File: src/rtl/sensor_pattern_gen_pkg.sv
// Shared types and constants for the light-barrier pattern generator.
`default_nettype none

package sensor_pattern_gen_pkg;

  typedef enum logic [2:0] {
    ST_IDLE = 3'd0,
    ST_P1   = 3'd1,
    ST_P2   = 3'd2,
    ST_P3   = 3'd3,
    ST_GAP  = 3'd4
  } state_t;

  localparam logic [1:0] AB_IDLE   = 2'b00;
  localparam logic [1:0] AB_BOTH   = 2'b11;
  localparam logic [1:0] AB_A_ONLY = 2'b10;
  localparam logic [1:0] AB_B_ONLY = 2'b01;

  localparam logic DIR_IN  = 1'b0;
  localparam logic DIR_OUT = 1'b1;

  // Barrier pattern {A,B} shown while in state s for movement direction d.
  function automatic logic [1:0] ab_pattern(input state_t s, input logic d);
    logic [1:0] ab;
    ab = AB_IDLE;
    case (s)
      ST_P1:   ab = (d == DIR_IN) ? AB_A_ONLY : AB_B_ONLY;
      ST_P2:   ab = AB_BOTH;
      ST_P3:   ab = (d == DIR_IN) ? AB_B_ONLY : AB_A_ONLY;
      default: ab = AB_IDLE;
    endcase
    return ab;
  endfunction

endpackage

`default_nettype wire

File: src/rtl/sensor_pattern_gen_dwell_timer.sv
// Phase dwell timer: up-counter with synchronous clear and a loadable compare limit.
`default_nettype none

module dwell_timer #(
  parameter int CNT_W = 9
) (
  input  logic             CLK,
  input  logic             reset,
  input  logic             clear,
  input  logic             load,
  input  logic [CNT_W-1:0] limit_in,
  output logic             hit
);

  logic [CNT_W-1:0] r_count;
  logic [CNT_W-1:0] r_limit;

  always_ff @(posedge CLK or posedge reset) begin
    if (reset) begin
      r_count <= '0;
      r_limit <= '0;
    end else begin
      if (load) begin
        r_limit <= limit_in;
      end
      if (clear) begin
        r_count <= '0;
      end else begin
        r_count <= r_count + CNT_W'(1);
      end
    end
  end

  assign hit = (r_count == r_limit);

endmodule

`default_nettype wire

File: src/rtl/sensor_pattern_gen.sv
// Drives barrier lines A/B with one clean entering or exiting vehicle pass per request.
`default_nettype none

module sensor_pattern_gen
  import sensor_pattern_gen_pkg::*;
#(
  parameter int DWELL_W = 8
) (
  input  logic               CLK,
  input  logic               reset,
  input  logic               start,
  input  logic               dir,
  input  logic [DWELL_W-1:0] dwell,
  input  logic               abort,
  output logic               A,
  output logic               B,
  output logic               busy,
  output logic               done,
  output logic               aborted
);

  localparam int CNT_W = DWELL_W + 1;

  state_t             r_state;
  logic               r_dir;
  logic [DWELL_W-1:0] r_dwell;

  logic               w_hit;
  logic               w_abort_ok;
  logic               w_clear;
  logic               w_load;
  logic [CNT_W-1:0]   w_limit;

  // Phases P1..P3 compare against d; the limit is bumped to d+1 on entry to GAP.
  always_comb begin
    w_abort_ok = abort && ((r_state == ST_P1) || (r_state == ST_P2));
    w_load     = ((r_state == ST_IDLE) && start) || ((r_state == ST_P3) && w_hit);
    w_limit    = (r_state == ST_IDLE) ? {1'b0, dwell} : ({1'b0, r_dwell} + CNT_W'(1));
    w_clear    = (r_state == ST_IDLE) || w_hit || w_abort_ok;
  end

  dwell_timer #(
    .CNT_W (CNT_W)
  ) u_dwell_timer (
    .CLK      (CLK),
    .reset    (reset),
    .clear    (w_clear),
    .load     (w_load),
    .limit_in (w_limit),
    .hit      (w_hit)
  );

  always_ff @(posedge CLK or posedge reset) begin
    if (reset) begin
      r_state <= ST_IDLE;
      r_dir   <= DIR_IN;
      r_dwell <= '0;
      A       <= 1'b0;
      B       <= 1'b0;
      busy    <= 1'b0;
      done    <= 1'b0;
      aborted <= 1'b0;
    end else begin
      done    <= 1'b0;
      aborted <= 1'b0;
      case (r_state)
        ST_IDLE: begin
          if (start) begin
            r_dir   <= dir;
            r_dwell <= dwell;
            r_state <= ST_P1;
            {A, B}  <= ab_pattern(ST_P1, dir);
            busy    <= 1'b1;
          end
        end
        ST_P1: begin
          if (w_abort_ok) begin
            r_state <= ST_IDLE;
            {A, B}  <= AB_IDLE;
            busy    <= 1'b0;
            aborted <= 1'b1;
          end else if (w_hit) begin
            r_state <= ST_P2;
            {A, B}  <= ab_pattern(ST_P2, r_dir);
          end
        end
        ST_P2: begin
          if (w_abort_ok) begin
            r_state <= ST_IDLE;
            {A, B}  <= AB_IDLE;
            busy    <= 1'b0;
            aborted <= 1'b1;
          end else if (w_hit) begin
            r_state <= ST_P3;
            {A, B}  <= ab_pattern(ST_P3, r_dir);
          end
        end
        // Abort is deliberately ignored from here on: leaving P3 early would itself look like a pass.
        ST_P3: begin
          if (w_hit) begin
            r_state <= ST_GAP;
            {A, B}  <= AB_IDLE;
          end
        end
        ST_GAP: begin
          if (w_hit) begin
            r_state <= ST_IDLE;
            busy    <= 1'b0;
            done    <= 1'b1;
          end
        end
        default: begin
          r_state <= ST_IDLE;
          {A, B}  <= AB_IDLE;
          busy    <= 1'b0;
        end
      endcase
    end
  end

endmodule

`default_nettype wire
File: config.mk
export PLATFORM = asap7
export DESIGN_NAME = sensor_pattern_gen
export DESIGN_NICKNAME = d
export VERILOG_FILES = /design/src/rtl/sensor_pattern_gen_pkg.sv /design/src/rtl/sensor_pattern_gen_dwell_timer.sv /design/src/rtl/sensor_pattern_gen.sv
export SDC_FILE = /design/constraint.sdc
export NUM_CORES = 1
export LEC_CHECK = 0
export CORE_UTILIZATION = 60
export CORNER = TC
export DETAILED_ROUTE_END_ITERATION = 7
export DONT_BUFFER_PORTS = 1
export PLACE_DENSITY = 0.78
export SYNTH_ARGS = -nofsm -noshare
export SYNTH_HDL_FRONTEND = slang
export SYNTH_SLANG_ARGS = --single-unit
export TNS_END_PERCENT = 1
File: constraint.sdc
# times in ps, capacitances in fF
create_clock -name CLK -period 440 [get_ports CLK]
set_clock_uncertainty 15 [all_clocks]
set_input_delay 44 -clock CLK [delete_from_list [all_inputs] [get_ports CLK]]
set_output_delay 44 -clock CLK [all_outputs]
set_load 1 [all_outputs]
# After elaboration in Yosys (flattened, before gate mapping)

Cells that the tools add are included.

Bits of input ports: 13
RAM bits: 0
Output and inout bits: 5
Memory bits (read-only): 0
Word-level logic and storage cells: 68
Memories kept: 0
Latch bits: 0
Flip-flop bits (word level): 35

Add/subtract/negate cells: 2
Reductions and logical operators: 13
Mux-type cells: 30
$lt $le $gt $ge: 0
Shift operators: 0
Div/mod/pow operators: 0
Multipliers: 0
Equal/unequal tests: 11
Bitwise operators: 2

Operator list:

| cell                                                  | number |
|---|---|
| two-way mux 3 bit                                     | 7 |
| two-way mux 9 bit                                     | 2 |
| two-way mux 1 bit                                     | 15 |
| one-hot mux 3 bit (5 select lines)                    | 1 |
| one-hot mux 1 bit (5 select lines)                    | 2 |
| AND reduction 5 bit                                   | 2 |
| adder 8 x 1 -> 9 bit, second input constant           | 1 |
| adder 9 x 1 -> 9 bit, second input constant           | 1 |
| == test 9 bit                                         | 1 |
| == test 3 x 2 -> 1 bit, second input constant         | 2 |
| inequality test 2 bit, second input constant          | 3 |
| inequality test 3 bit, second input constant          | 2 |
| logical OR 1 bit                                      | 4 |
| two-way mux 2 bit                                     | 2 |
| one-hot mux 1 bit (4 select lines)                    | 1 |
| AND reduction 4 bit                                   | 1 |
| == test 3 x 1 -> 1 bit, second input constant         | 1 |
| == test 3 bit, second input constant                  | 1 |
| logical AND 1 bit                                     | 3 |
| logical NOT 3 bit                                     | 1 |
| inequality test 2 x 1 -> 1 bit, second input constant | 1 |
| inverter 1 bit                                        | 2 |
| AND reduction 2 bit                                   | 1 |
| OR reduction 2 bit                                    | 1 |

# Depth between registers and ports, before layout

Gate-level depths: netlist of the first run.

Word-level depth: 5
Gate-level depth with buffers: 7
Mapped depth without buffers: 6

# Modules after synthesis

Synthesis of the first run repeated with hierarchy kept, for this count alone.

Cells, all modules: 202
Area total of the unflattened synthesis: 28.956 sq um

Modules (own cells, without submodules):

| module             | cells each | area an instance (sq um) | sequential area each (sq um) | instances |
|---|---|---|---|---|
| sensor_pattern_gen | 125        | 16.111                   | 6.444                        | 1 |
| dwell_timer        | 77         | 12.845                   | 6.823                        | 1 |

# Worst setup path after synthesis of the first run

Ideal clock, no wire load.

Path kind: register -> register
Start point: register u_dwell_timer.r_count[7]
End point: register u_dwell_timer.r_limit[8]
Path buffers: 1
Slack: 98.9 ps
Clock period less this slack: 341.1 ps
Setup time: 28.6 ps
Data required time: 396.4 ps
Stages on the path, launching flop included: 8
Arrival: 297.5 ps
Cells stage by stage: DFFASRHQNx1 -> XOR2x2 -> AO221x1 -> OR4x1 -> OR5x1 -> BUFx3 -> OR4x1 -> OAI21x1

Word-level cells in the longest chain between the ends: 3

RTL lines:

| element                | line                                 | RTL |
|---|---|---|
| start, declared        | sensor_pattern_gen_dwell_timer.sv:15 | `logic [CNT_W-1:0] r_count;` |
| start signal, assigned | sensor_pattern_gen_dwell_timer.sv:29 | `r_count <= r_count + CNT_W'(1);` |
| == test 9 bit          | sensor_pattern_gen_dwell_timer.sv:34 | `assign hit = (r_count == r_limit);` |
| logical AND 1 bit      | sensor_pattern_gen.sv:37             | `w_load = ((r_state == ST_IDLE) && start) \|\| ((r_state == ST_P3) && w_hit);` |
| logical OR 1 bit       | sensor_pattern_gen.sv:37             |  |
| end signal, assigned   | sensor_pattern_gen_dwell_timer.sv:24 | `r_limit <= limit_in;` |
| end, declared          | sensor_pattern_gen_dwell_timer.sv:16 | `logic [CNT_W-1:0] r_limit;` |

Every way passes these cells.
A chain may end at the register's enable or synchronous reset.

# Final worst setup path of the first run

Start point: register u_dwell_timer.r_count[7]
End point: register u_dwell_timer.r_limit[0]

Same word-level chain as after synthesis.

==> results of run 1 <==
[state kept, by name, summed over array words and instances, names as in the netlist]
name and cells:
A 1, B 1, aborted 1, busy 1, done 1, r_dir 1, r_dwell 8, r_state 3
u_dwell_timer.r_count 9, u_dwell_timer.r_limit 9
[Yosys cell counts, types with 2 or more instances]
master        n  area share, %
OR4x1         3            1.1
OA211x2       3            1.2
AND3x1       18            5.5
AO21x1        7            2.1
AO221x1       7            3.6
AND4x1        2           0.71
OA21x2       17            6.0
BUFx2         6            1.5
AOI21x1       4            1.6
OR3x1         9            2.7
XNOR2x2       4            2.2
OAI21x1       8            3.3
OR2x2         8            2.4
NAND2x1      19            5.8
DFFASRHQNx1  35             46
INVx1        18            2.7
NOR2x1        6            1.8
AND2x2        7            2.1
XOR2x2        9            5.0
[logic make-up after synthesis]
kind of cell	share of synthesized area [%]
DFF	46.2
buffers and inverters	4.57
adders and majority gates	0.457
AOI/OAI and AO/OA	18.3
and+or+nand+nor	23.0
other	0.152
xor gates and xnor gates	7.26
[layout make-up]
cell class,count,area (um2),area share (%)
clock buffer,8,0.977,2.88
inverter,18,0.787,2.32
multi-input combinational,135,14.1,41.6
sequential,35,13.3,39.2
tap,50,1.46,4.30
tie,35,1.53,4.52
timing repair buffer,23,1.78,5.25
[power breakdown]
part	internal, mW	switching, mW	leakage, nW
sequential	0.0952	0.0163	5.90
clock	0.0400	0.0312	1.26
combinational	0.0501	0.0380	14.8
total	0.185	0.0855	22.0
[cell usage in the layout, fill, tap and decap left out, drive strengths merged, types with 2 or more instances in the layout]
master and n:
OR4 3, OR3 9, AO221 7, AO21 7, OA21 17, OR2 8, BUF 31, INV 18
NAND2 19, AND2 7, NOR2 6, XOR2 9, AOI21 4, OA211 3, TIEHI 35, DFFASRHQN 35
XNOR2 4, AND4 2, OAI21 8, AND3 18
[routing by layer]
metal / GRT usage, % / wire (um) / vias to the layer above
M7: 0 / 0 / -
M4: 3.10 / 49 / 10
M3: 16.1 / 237 / 118
M6: 0 / 0 / 0
M5: 1.81 / 9 / 0
M2: 17.1 / 167 / 1103
M1: - / - / 749
[worst min path at each step]
stage / start / endpoint / slack [ps] / depth (start not counted)
floorplan: dwell[2] / r_dwell[2] / 40 / 1
global placement: dwell[4] / r_dwell[4] / 40 / 1
detailed placement: dwell[4] / r_dwell[4] / 40 / 1
CTS: start / A / 0.7 / 3
global route: start / A / 0.5 / 3
finish: start / A / 2 / 3
[worst reg2reg max path: cells and delay by family (launching register included)]
kind | cells | stage delay, ps
xor+xnor | 1 | 32
compound gates | 2 | 68
flops | 1 | 75
simple gates | 3 | 182
[timing repair]
| item | in CTS | in global routing |
|---|---|---|
| hold endpoints to repair | 54 | 1 |
| resized for setup | 0 | 0 |
| hold buffers | 19 | 1 |
[per-stage QoR]
| stage | power, mW | hold slack, ps |
|---|---|---|
| 2_1_floorplan | 0.187 | 39.7 |
| 3_3_place_gp | 0.193 | 40.0 |
| 3_5_place_dp | 0.194 | 40.0 |
| 4_1_cts | 0.271 | 0.728 |
| 5_1_grt | 0.279 | 0.508 |
| 6_report | 0.271 | 2.05 |
==> qor.yml, run 1 <==
end_kind: "flip-flop"
cts_sinks: 35
synthArstFlopShare_pct: 100
grt_first_pass_wirelength_um: 799
postSynthAreaPerCell_um2: 0.146
row_count: 25
grt-ovfl-total: 0
fin_crit_sh_pct: 88.4
io_buffers: 0
finalNonFillerCells: 304
route.detailed.drc: 0
fp.dieH_um: 8.92
drt-initial-drc-count: 58
clockRootBuffer: "BUFx2"
status: "complete, no violations"
drt_wl_total_um: 464
clkTransAtPathRegs_ps: 34
powerDensity_nw_per_um2: 7990
hp-class: "input pin to flip-flop"
drv_cap: 0
dp_hpwl_um: 336
die_w_um: 8.92
slew_violations: 0
crit_buf_inv: 0
insertion_delay_ps: 52
place_inst: 276
grtUsageTotal_pct: 7.82
fin_ws_ps: 51.0
crit_family: "simple AND/OR/NAND/NOR gates"
netlist_instances: 196
max_freq_mhz: 2570
irDropWorstVdd_mv: 1.86
hold_viol_final: 0
cp_slowest_cell: "OR5x1"
vias_per_cell: 6.51
ff2ff_path_depth: 6
vias: 1980
die_area_um2: 79.5
cp-start-kind: "flip-flop"
cts_buffers: 5
required_ps: 460
arrival_ps: 409
first_pass_iters: 4
pre_cts_ws_ps: 59.5
avgRoutedWirePerCell_um: 1.53
fill_cells: 231
yosysWarnings: 1
detail-route-antenna-nets: 0
place_area_um2: 31.4
cts_setup_buffers: 0
path_cells: "XOR2x2 -> AO221x1 -> OR4x1 -> OR5x1 -> NAND2x1 -> OA21x2"
crit_start: "u_dwell_timer.r_count[7]"
area_delta_synth_final_pct: 18.0
worstSetupPathType: "flip-flop to flip-flop"
pin_count: 18
coreArea_um2: 46.3
final_area_um2: 33.9
p_leak_nw: 22.0
utilization_pct: 73.2
ys_seq_area_share_pct: 46.2
period_minus_slack_ps: 389
initial_utilization_pct: 62.0
antenna_cells: 0
critPathMaxFanout: 11
endpoint: "u_dwell_timer.r_limit[0]"
slowest_delay_ps: 79
nets: 266
r2r-end: "u_dwell_timer.r_limit[0]"
rsz0062_at_grt: "no"
slew_headroom_pct: 65.7
cts_buffer_depth: 2
cts_htree_levels: 2
drive_above_1_share_pct: 31.5
setup_tns_ps: 0
grt_pass1_vias: 1799
place.gp.congestion: 0.523
yosys.cell_types.count: 25
worstSetupPathDepth: 6
rr_startpoint: "u_dwell_timer.r_count[7]"
ys_ff_latch: 35
synth_ff_type: "DFFASRHQNx1"
cts_tree: "built"
worst_pin_slew_ps: 110
grt_max_degree: 36
finalSetupViolations: 0
r2r_slack_ps: 51
syn_area_um2: 28.7
Power figures use the tool's default switching activity.
==> run 2, diff against run 1 <==
SYNTH_HIERARCHICAL = 1   (was unset)
SYNTH_MINIMUM_KEEP_SIZE = 0   (was unset)
==> qor.yml, run 2 <==
cts_setup_buffers: 0
end_kind: "flip-flop"
ys_seq_area_share_pct: 45.8
synth_ff_type: "DFFASRHQNx1"
coreArea_um2: 46.7
critPathMaxFanout: 18
yosys.cell_types.count: 29
die_w_um: 8.95
grt_first_pass_wirelength_um: 752
die_area_um2: 80.0
drt-initial-drc-count: 45
wl_m4_um: 50
finalSetupViolations: 0
m2_length_um: 158
synth.most_common_cell: "DFFASRHQNx1"
yosysWarnings: 33
cts_htree_levels: 2
powerDensity_nw_per_um2: 7720
fp.dieH_um: 8.95
fin_crit_sh_pct: 89.9
cts_buffers: 5
cts_buffer_depth: 2
layout_common_cells: "DFFASRHQNx1 (35), TIEHIx1 (35), BUFx2 (28)"
netlist_instances: 202
hp-class: "input pin to async pin"
synthArstFlopShare_pct: 100
ys_top_cells_by_count: "DFFASRHQNx1 (35), NAND2x1 (22), OA21x2 (21)"
grtUsagem3_pct: 14.8
row_count: 25
arrival_ps: 415
slew_violations: 0
nets: 269
hold_viol_final: 0
multi_input_area_um2: 14.1
status: "complete, no violations"
period_minus_slack_ps: 395
required_ps: 460
syn_area_um2: 29.0
synthDominantCellAreaShare_pct: 45.8
slew_headroom_pct: 50.2
ys_ff_latch: 35
cts-resized-gates: 0
vias_per_cell: 6.25
antenna_cells: 0
detail-route-antenna-nets: 0
cts_tree: "built"
route.detailed.drc: 0
irDropWorstVdd_mv: 1.67
vias: 1920
postSynthAreaPerCell_um2: 0.143
dp_hpwl_um: 342
cp-start-kind: "flip-flop"
grt_pass1_vias: 1744
synth.area.top_cells: "DFFASRHQNx1 (46%), OA21x2 (7.4%), NAND2x1 (6.6%)"
fill_cells: 242
pin_count: 18
worst_pin_slew_ps: 159
p_leak_nw: 21.5
reg_top3: "u_dwell_timer/r_count (9), u_dwell_timer/r_limit (9), r_dwell (8)"
place.gp.congestion: 0.539
grt_max_degree: 19
io_buffers: 0
rsz0062_at_grt: "no"
drt_wl_total_um: 448
grtUsageTotal_pct: 7.47
cts_sinks: 35
area_delta_synth_final_pct: 16.1
initial_utilization_pct: 62.1
finalNonFillerCells: 307
setup_tns_ps: 0
first_pass_iters: 4
grt-ovfl-total: 0
clkTransAtPathRegs_ps: 32
use_m2_pct: 15.8
drv_cap: 0
yosysTopAreaCell: "DFFASRHQNx1"
place_inst: 278
insertion_delay_ps: 52
final-seq-area_um2: 13.3
worstSetupPathType: "flip-flop to flip-flop"
drive_above_1_share_pct: 32.7
top_usage_layer: "M2"
routed-wl-m3_um: 222
clockRootBuffer: "BUFx2"
max_freq_mhz: 2530
avgRoutedWirePerCell_um: 1.46
grt_use_m4_pct: 3.25
run 2: repair_timing:
action | 4_1_cts | 5_1_grt
setup endpoints to repair | 0 | 0
hold buffers | 21 | 0
endpoints found under the hold margin | 49 | 0
run 2: cell type report:
| type | count | area share, % |
|---|---|---|
| multi-input combinational | 137 | 42.0 |
| sequential | 35 | 39.5 |
| timing repair buffer | 23 | 5.08 |
| tie | 35 | 4.56 |
| inverter | 19 | 2.47 |
| tap | 50 | 4.34 |
| clock buffer | 8 | 2.13 |
run 2: worst paths after layout:
path	startpoint	to	slack, ps	cells past startpoint
max	u_dwell_timer/r_count[1]	u_dwell_timer/r_limit[4]	45	9
min	reset	u_dwell_timer/r_count[6]	7	2
max reg2reg	u_dwell_timer/r_count[1]	u_dwell_timer/r_limit[4]	45	9
min reg2reg	busy	busy	41	1
max in group asynchronous	reset	r_dwell[1]	368	2
min in group CLK	abort	aborted	8	3
run 2: through the flow:
step | instance area (um2) | total power, mW | setup WS, ps | utilization [%] | hold slack [ps]
global placement | 31.4 | 0.197 | 55.3 | 67.2 | 34.9
global route | 33.6 | 0.268 | 30.0 | 72.0 | 5.32
finish | 33.6 | 0.260 | 44.6 | 72.0 | 7.26
detailed placement | 31.4 | 0.199 | 50.4 | 67.2 | 34.6
floorplan | 30.4 | 0.193 | 36.1 | - | 33.3
CTS | 33.6 | 0.260 | 44.4 | 72.0 | 6.96
run 2: kinds of logic (layout without fill, tap and decap cells):
logic type                 count (synthesis)  count (layout)  synth area share (%)
other                                      2              35                 0.302
adders and majority gates                  1               1                 0.453
DFF                                       35              35                  45.8
buffers and inverters                     28              50                  5.19
and+or+nand+nor                           71              71                  22.5
xor gates and xnor gates                  13              13                  7.20
AOI/OAI and AO/OA                         52              52                  18.6
run 2: metal layers:
metal  vias up  share of wire [%]
M7           -                  0
M6           0                  0
M5           0                3.6
M4          17                 11
M3         106                 50
M2        1045                 35
M1         752                  -
run 2: worst max-delay path: stages, from the launching register on:
cell and delay, ps:
DFFASRHQNx1 79, INVx1 22, AOI22x1 18, AND5x1 43, AND4x1 36, AND3x1 29, OA21x2 23, INVx1 52
NAND2x1 33, OA21x2 26
run 2: power by group:
| group | internal [mW] | switching, mW | total (mW) | leakage, nW |
|---|---|---|---|---|
| Clock | 0.0254 | 0.0300 | 0.0554 | 0.784 |
| Combinational | 0.0519 | 0.0360 | 0.0880 | 14.8 |
| Sequential | 0.0967 | 0.0194 | 0.116 | 5.94 |
| Total | 0.174 | 0.0855 | 0.260 | 21.5 |
==> run 3, diff against run 2 <==
ABC_AREA = 1   (was unset)
==> qor.yml, run 3 <==
cts-resized-gates: 0
utilization_pct: 70.6
yosysWarnings: 33
synth_ff_type: "DFFASRHQNx1"
synthArstFlopShare_pct: 100
arrival_ps: 383
multi_input_area_um2: 17.5
fill_cells: 297
hold_depth: 4
antenna_cells: 0
end_kind: "flip-flop"
pwr-share-comb_pct: 54.4
required_ps: 461
cp-start-kind: "flip-flop"
final-seq-area_um2: 13.3
critPathMaxFanout: 6
grt-ovfl-total: 0
drt_wl_total_um: 547
slew_headroom_pct: 51.6
min_from: "dir"
switching_share_pct: 43.2
layout_common_cells: "DFFASRHQNx1 (35), TIEHIx1 (35), INVx1 (32), NOR2x1 (32), AO21x1 (29)"
grt_first_pass_wirelength_um: 921
synth_compound_area_share_pct: 15.2
synth-simple-area-share_pct: 32.4
netlist_instances: 244
drv_cap: 0
pwr-share-clk_pct: 14.3
first_pass_iters: 3
route.detailed.drc: 0
synth.most_common_cell: "DFFASRHQNx1"
ctsHoldBuffers: 20
cts_buffer_depth: 2
fin_crit_sh_pct: 82.1
synth_fa_ha_area_share_pct: 0
r2r_slack_ps: 79
grtUsageTotal_pct: 8.20
ys_seq_area_share_pct: 40.1
detail-route-antenna-nets: 0
grt_max_degree: 19
ff2ff_path_depth: 10
die_area_um2: 88.9
dp_hpwl_um: 405
r2r-end: "B"
cts_htree_levels: 2
vias: 2122
nets: 313
synth.area.top_cells: "DFFASRHQNx1 (40%), NOR2x1 (8.5%), AO21x1 (7.7%)"
die_w_um: 9.43
hold_viol_final: 0
postSynthAreaPerCell_um2: 0.136
cts_tree: "built"
cts_buffers: 5
drive_above_1_share_pct: 23.6
cts_setup_buffers: 0
setup_tns_ps: 0
hp-class: "input pin to flip-flop"
row_count: 27
yosys.cell_types.count: 30
worstSetupPathType: "flip-flop to flip-flop"
p_leak_nw: 23.8
hold_end: "B"
clkTransAtPathRegs_ps: 34
power_frac_seq_pct: 31.3
max_freq_mhz: 2770
p_sw_mw: 0.216
io_buffers: 0
initial_utilization_pct: 61.4
yosysTopAreaCell: "DFFASRHQNx1"
reg_top3: "u_dwell_timer/r_count (9), u_dwell_timer/r_limit (9), r_dwell (8)"
synth_comb_area_leader: "simple AND/OR/NAND/NOR gates"
period_minus_slack_ps: 361
clockRootBuffer: "BUFx2"
rsz0062_at_grt: "no"
coreArea_um2: 53.9
grt_pass1_vias: 2091
rr_startpoint: "u_dwell_timer/r_count[6]"
finalSetupViolations: 0
avgRoutedWirePerCell_um: 1.54
synthDominantCellAreaShare_pct: 40.1
ys_ff_latch: 35
syn_area_um2: 33.1
fp.dieH_um: 9.43
insertion_delay_ps: 52
vias_per_cell: 5.98
powerDensity_nw_per_um2: 13200
status: "complete, no violations"
ys_top_cells_by_count: "DFFASRHQNx1 (35), INVx1 (32), NOR2x1 (32)"
irDropWorstVdd_mv: 3.19
p_int_mw: 0.285
worst_pin_slew_ps: 155
drt-initial-drc-count: 20
area_delta_synth_final_pct: 15.1
place.gp.congestion: 0.535
cts_sinks: 35
pin_count: 18
synthXorXnorAreaFrac_pct: 5.33
slew_violations: 0
## run 3: worst max-delay path by stage
stage,depth (start not counted),end,slack (ps),from
after floorplan,11,B,103,u_dwell_timer/r_count[0]
after global placement,10,B,89,u_dwell_timer/r_count[6]
after detailed placement,10,B,82,u_dwell_timer/r_count[6]
after CTS,10,B,78,u_dwell_timer/r_count[6]
after global routing,11,B,64,u_dwell_timer/r_count[0]
final,10,B,79,u_dwell_timer/r_count[6]
## run 3: cell families (layout without fill, tap and decap cells)
logic type	count (synthesis)	in the layout
buffers and inverters	41	65
AO/OA/AOI/OAI	50	50
AND/OR/NAND/NOR	105	105
flip-flops	35	35
other	2	35
XOR/XNOR	11	11
## run 3: area by class of cell
cell class              count  share of cell area, %
tie cells                  35                   4.02
well taps                  54                   4.13
multi-input cells         166                   46.0
inverters                  35                   4.17
flip-flops and latches     35                   34.8
clock buffers               8                   2.57
repair buffers             22                   4.25
## run 3: stage by stage
stage / hold WS (ps) / area, um2 / power [mW] / setup slack [ps] / std cells
after floorplan: 36.9 / 34.5 / 0.404 / 103 / 277
after global placement: 38.4 / 35.6 / 0.418 / 89.1 / 326
after detailed placement: 37.4 / 35.6 / 0.421 / 81.7 / 326
after CTS: 1.98 / 38.0 / 0.500 / 78.4 / 354
after global routing: 1.32 / 38.1 / 0.518 / 64.3 / 355
final: 5.18 / 38.1 / 0.501 / 78.5 / 355
## run 3: power by group through the flow
stage,clock network (mW),registers (mW),logic [mW]
after floorplan,0,0.156,0.249
after global placement,0,0.159,0.259
after detailed placement,0,0.160,0.261
after CTS,0.0724,0.157,0.271
after global routing,0.0748,0.159,0.284
final,0.0717,0.157,0.273
## run 3: worst max-delay path, cell delays in order (launching register included)
cell	delay, ps
DFFASRHQNx1	84
XNOR2x2	46
NAND3x1	20
NOR3x1	32
INVx1	39
NAND3x1	22
INVx1	16
NOR2x1	13
NAND2x1	24
OAI21x1	18
NAND2x2	14
## run 3: metal layers
metal / wire [um] / up-vias / GRT usage (%)
M7: 0 / - / 0
M6: 0 / 0 / 0
M5: 15 / 0 / 2.53
M4: 35 / 14 / 2.52
M3: 290 / 77 / 17.5
M2: 206 / 1184 / 17.1
M1: - / 847 / -
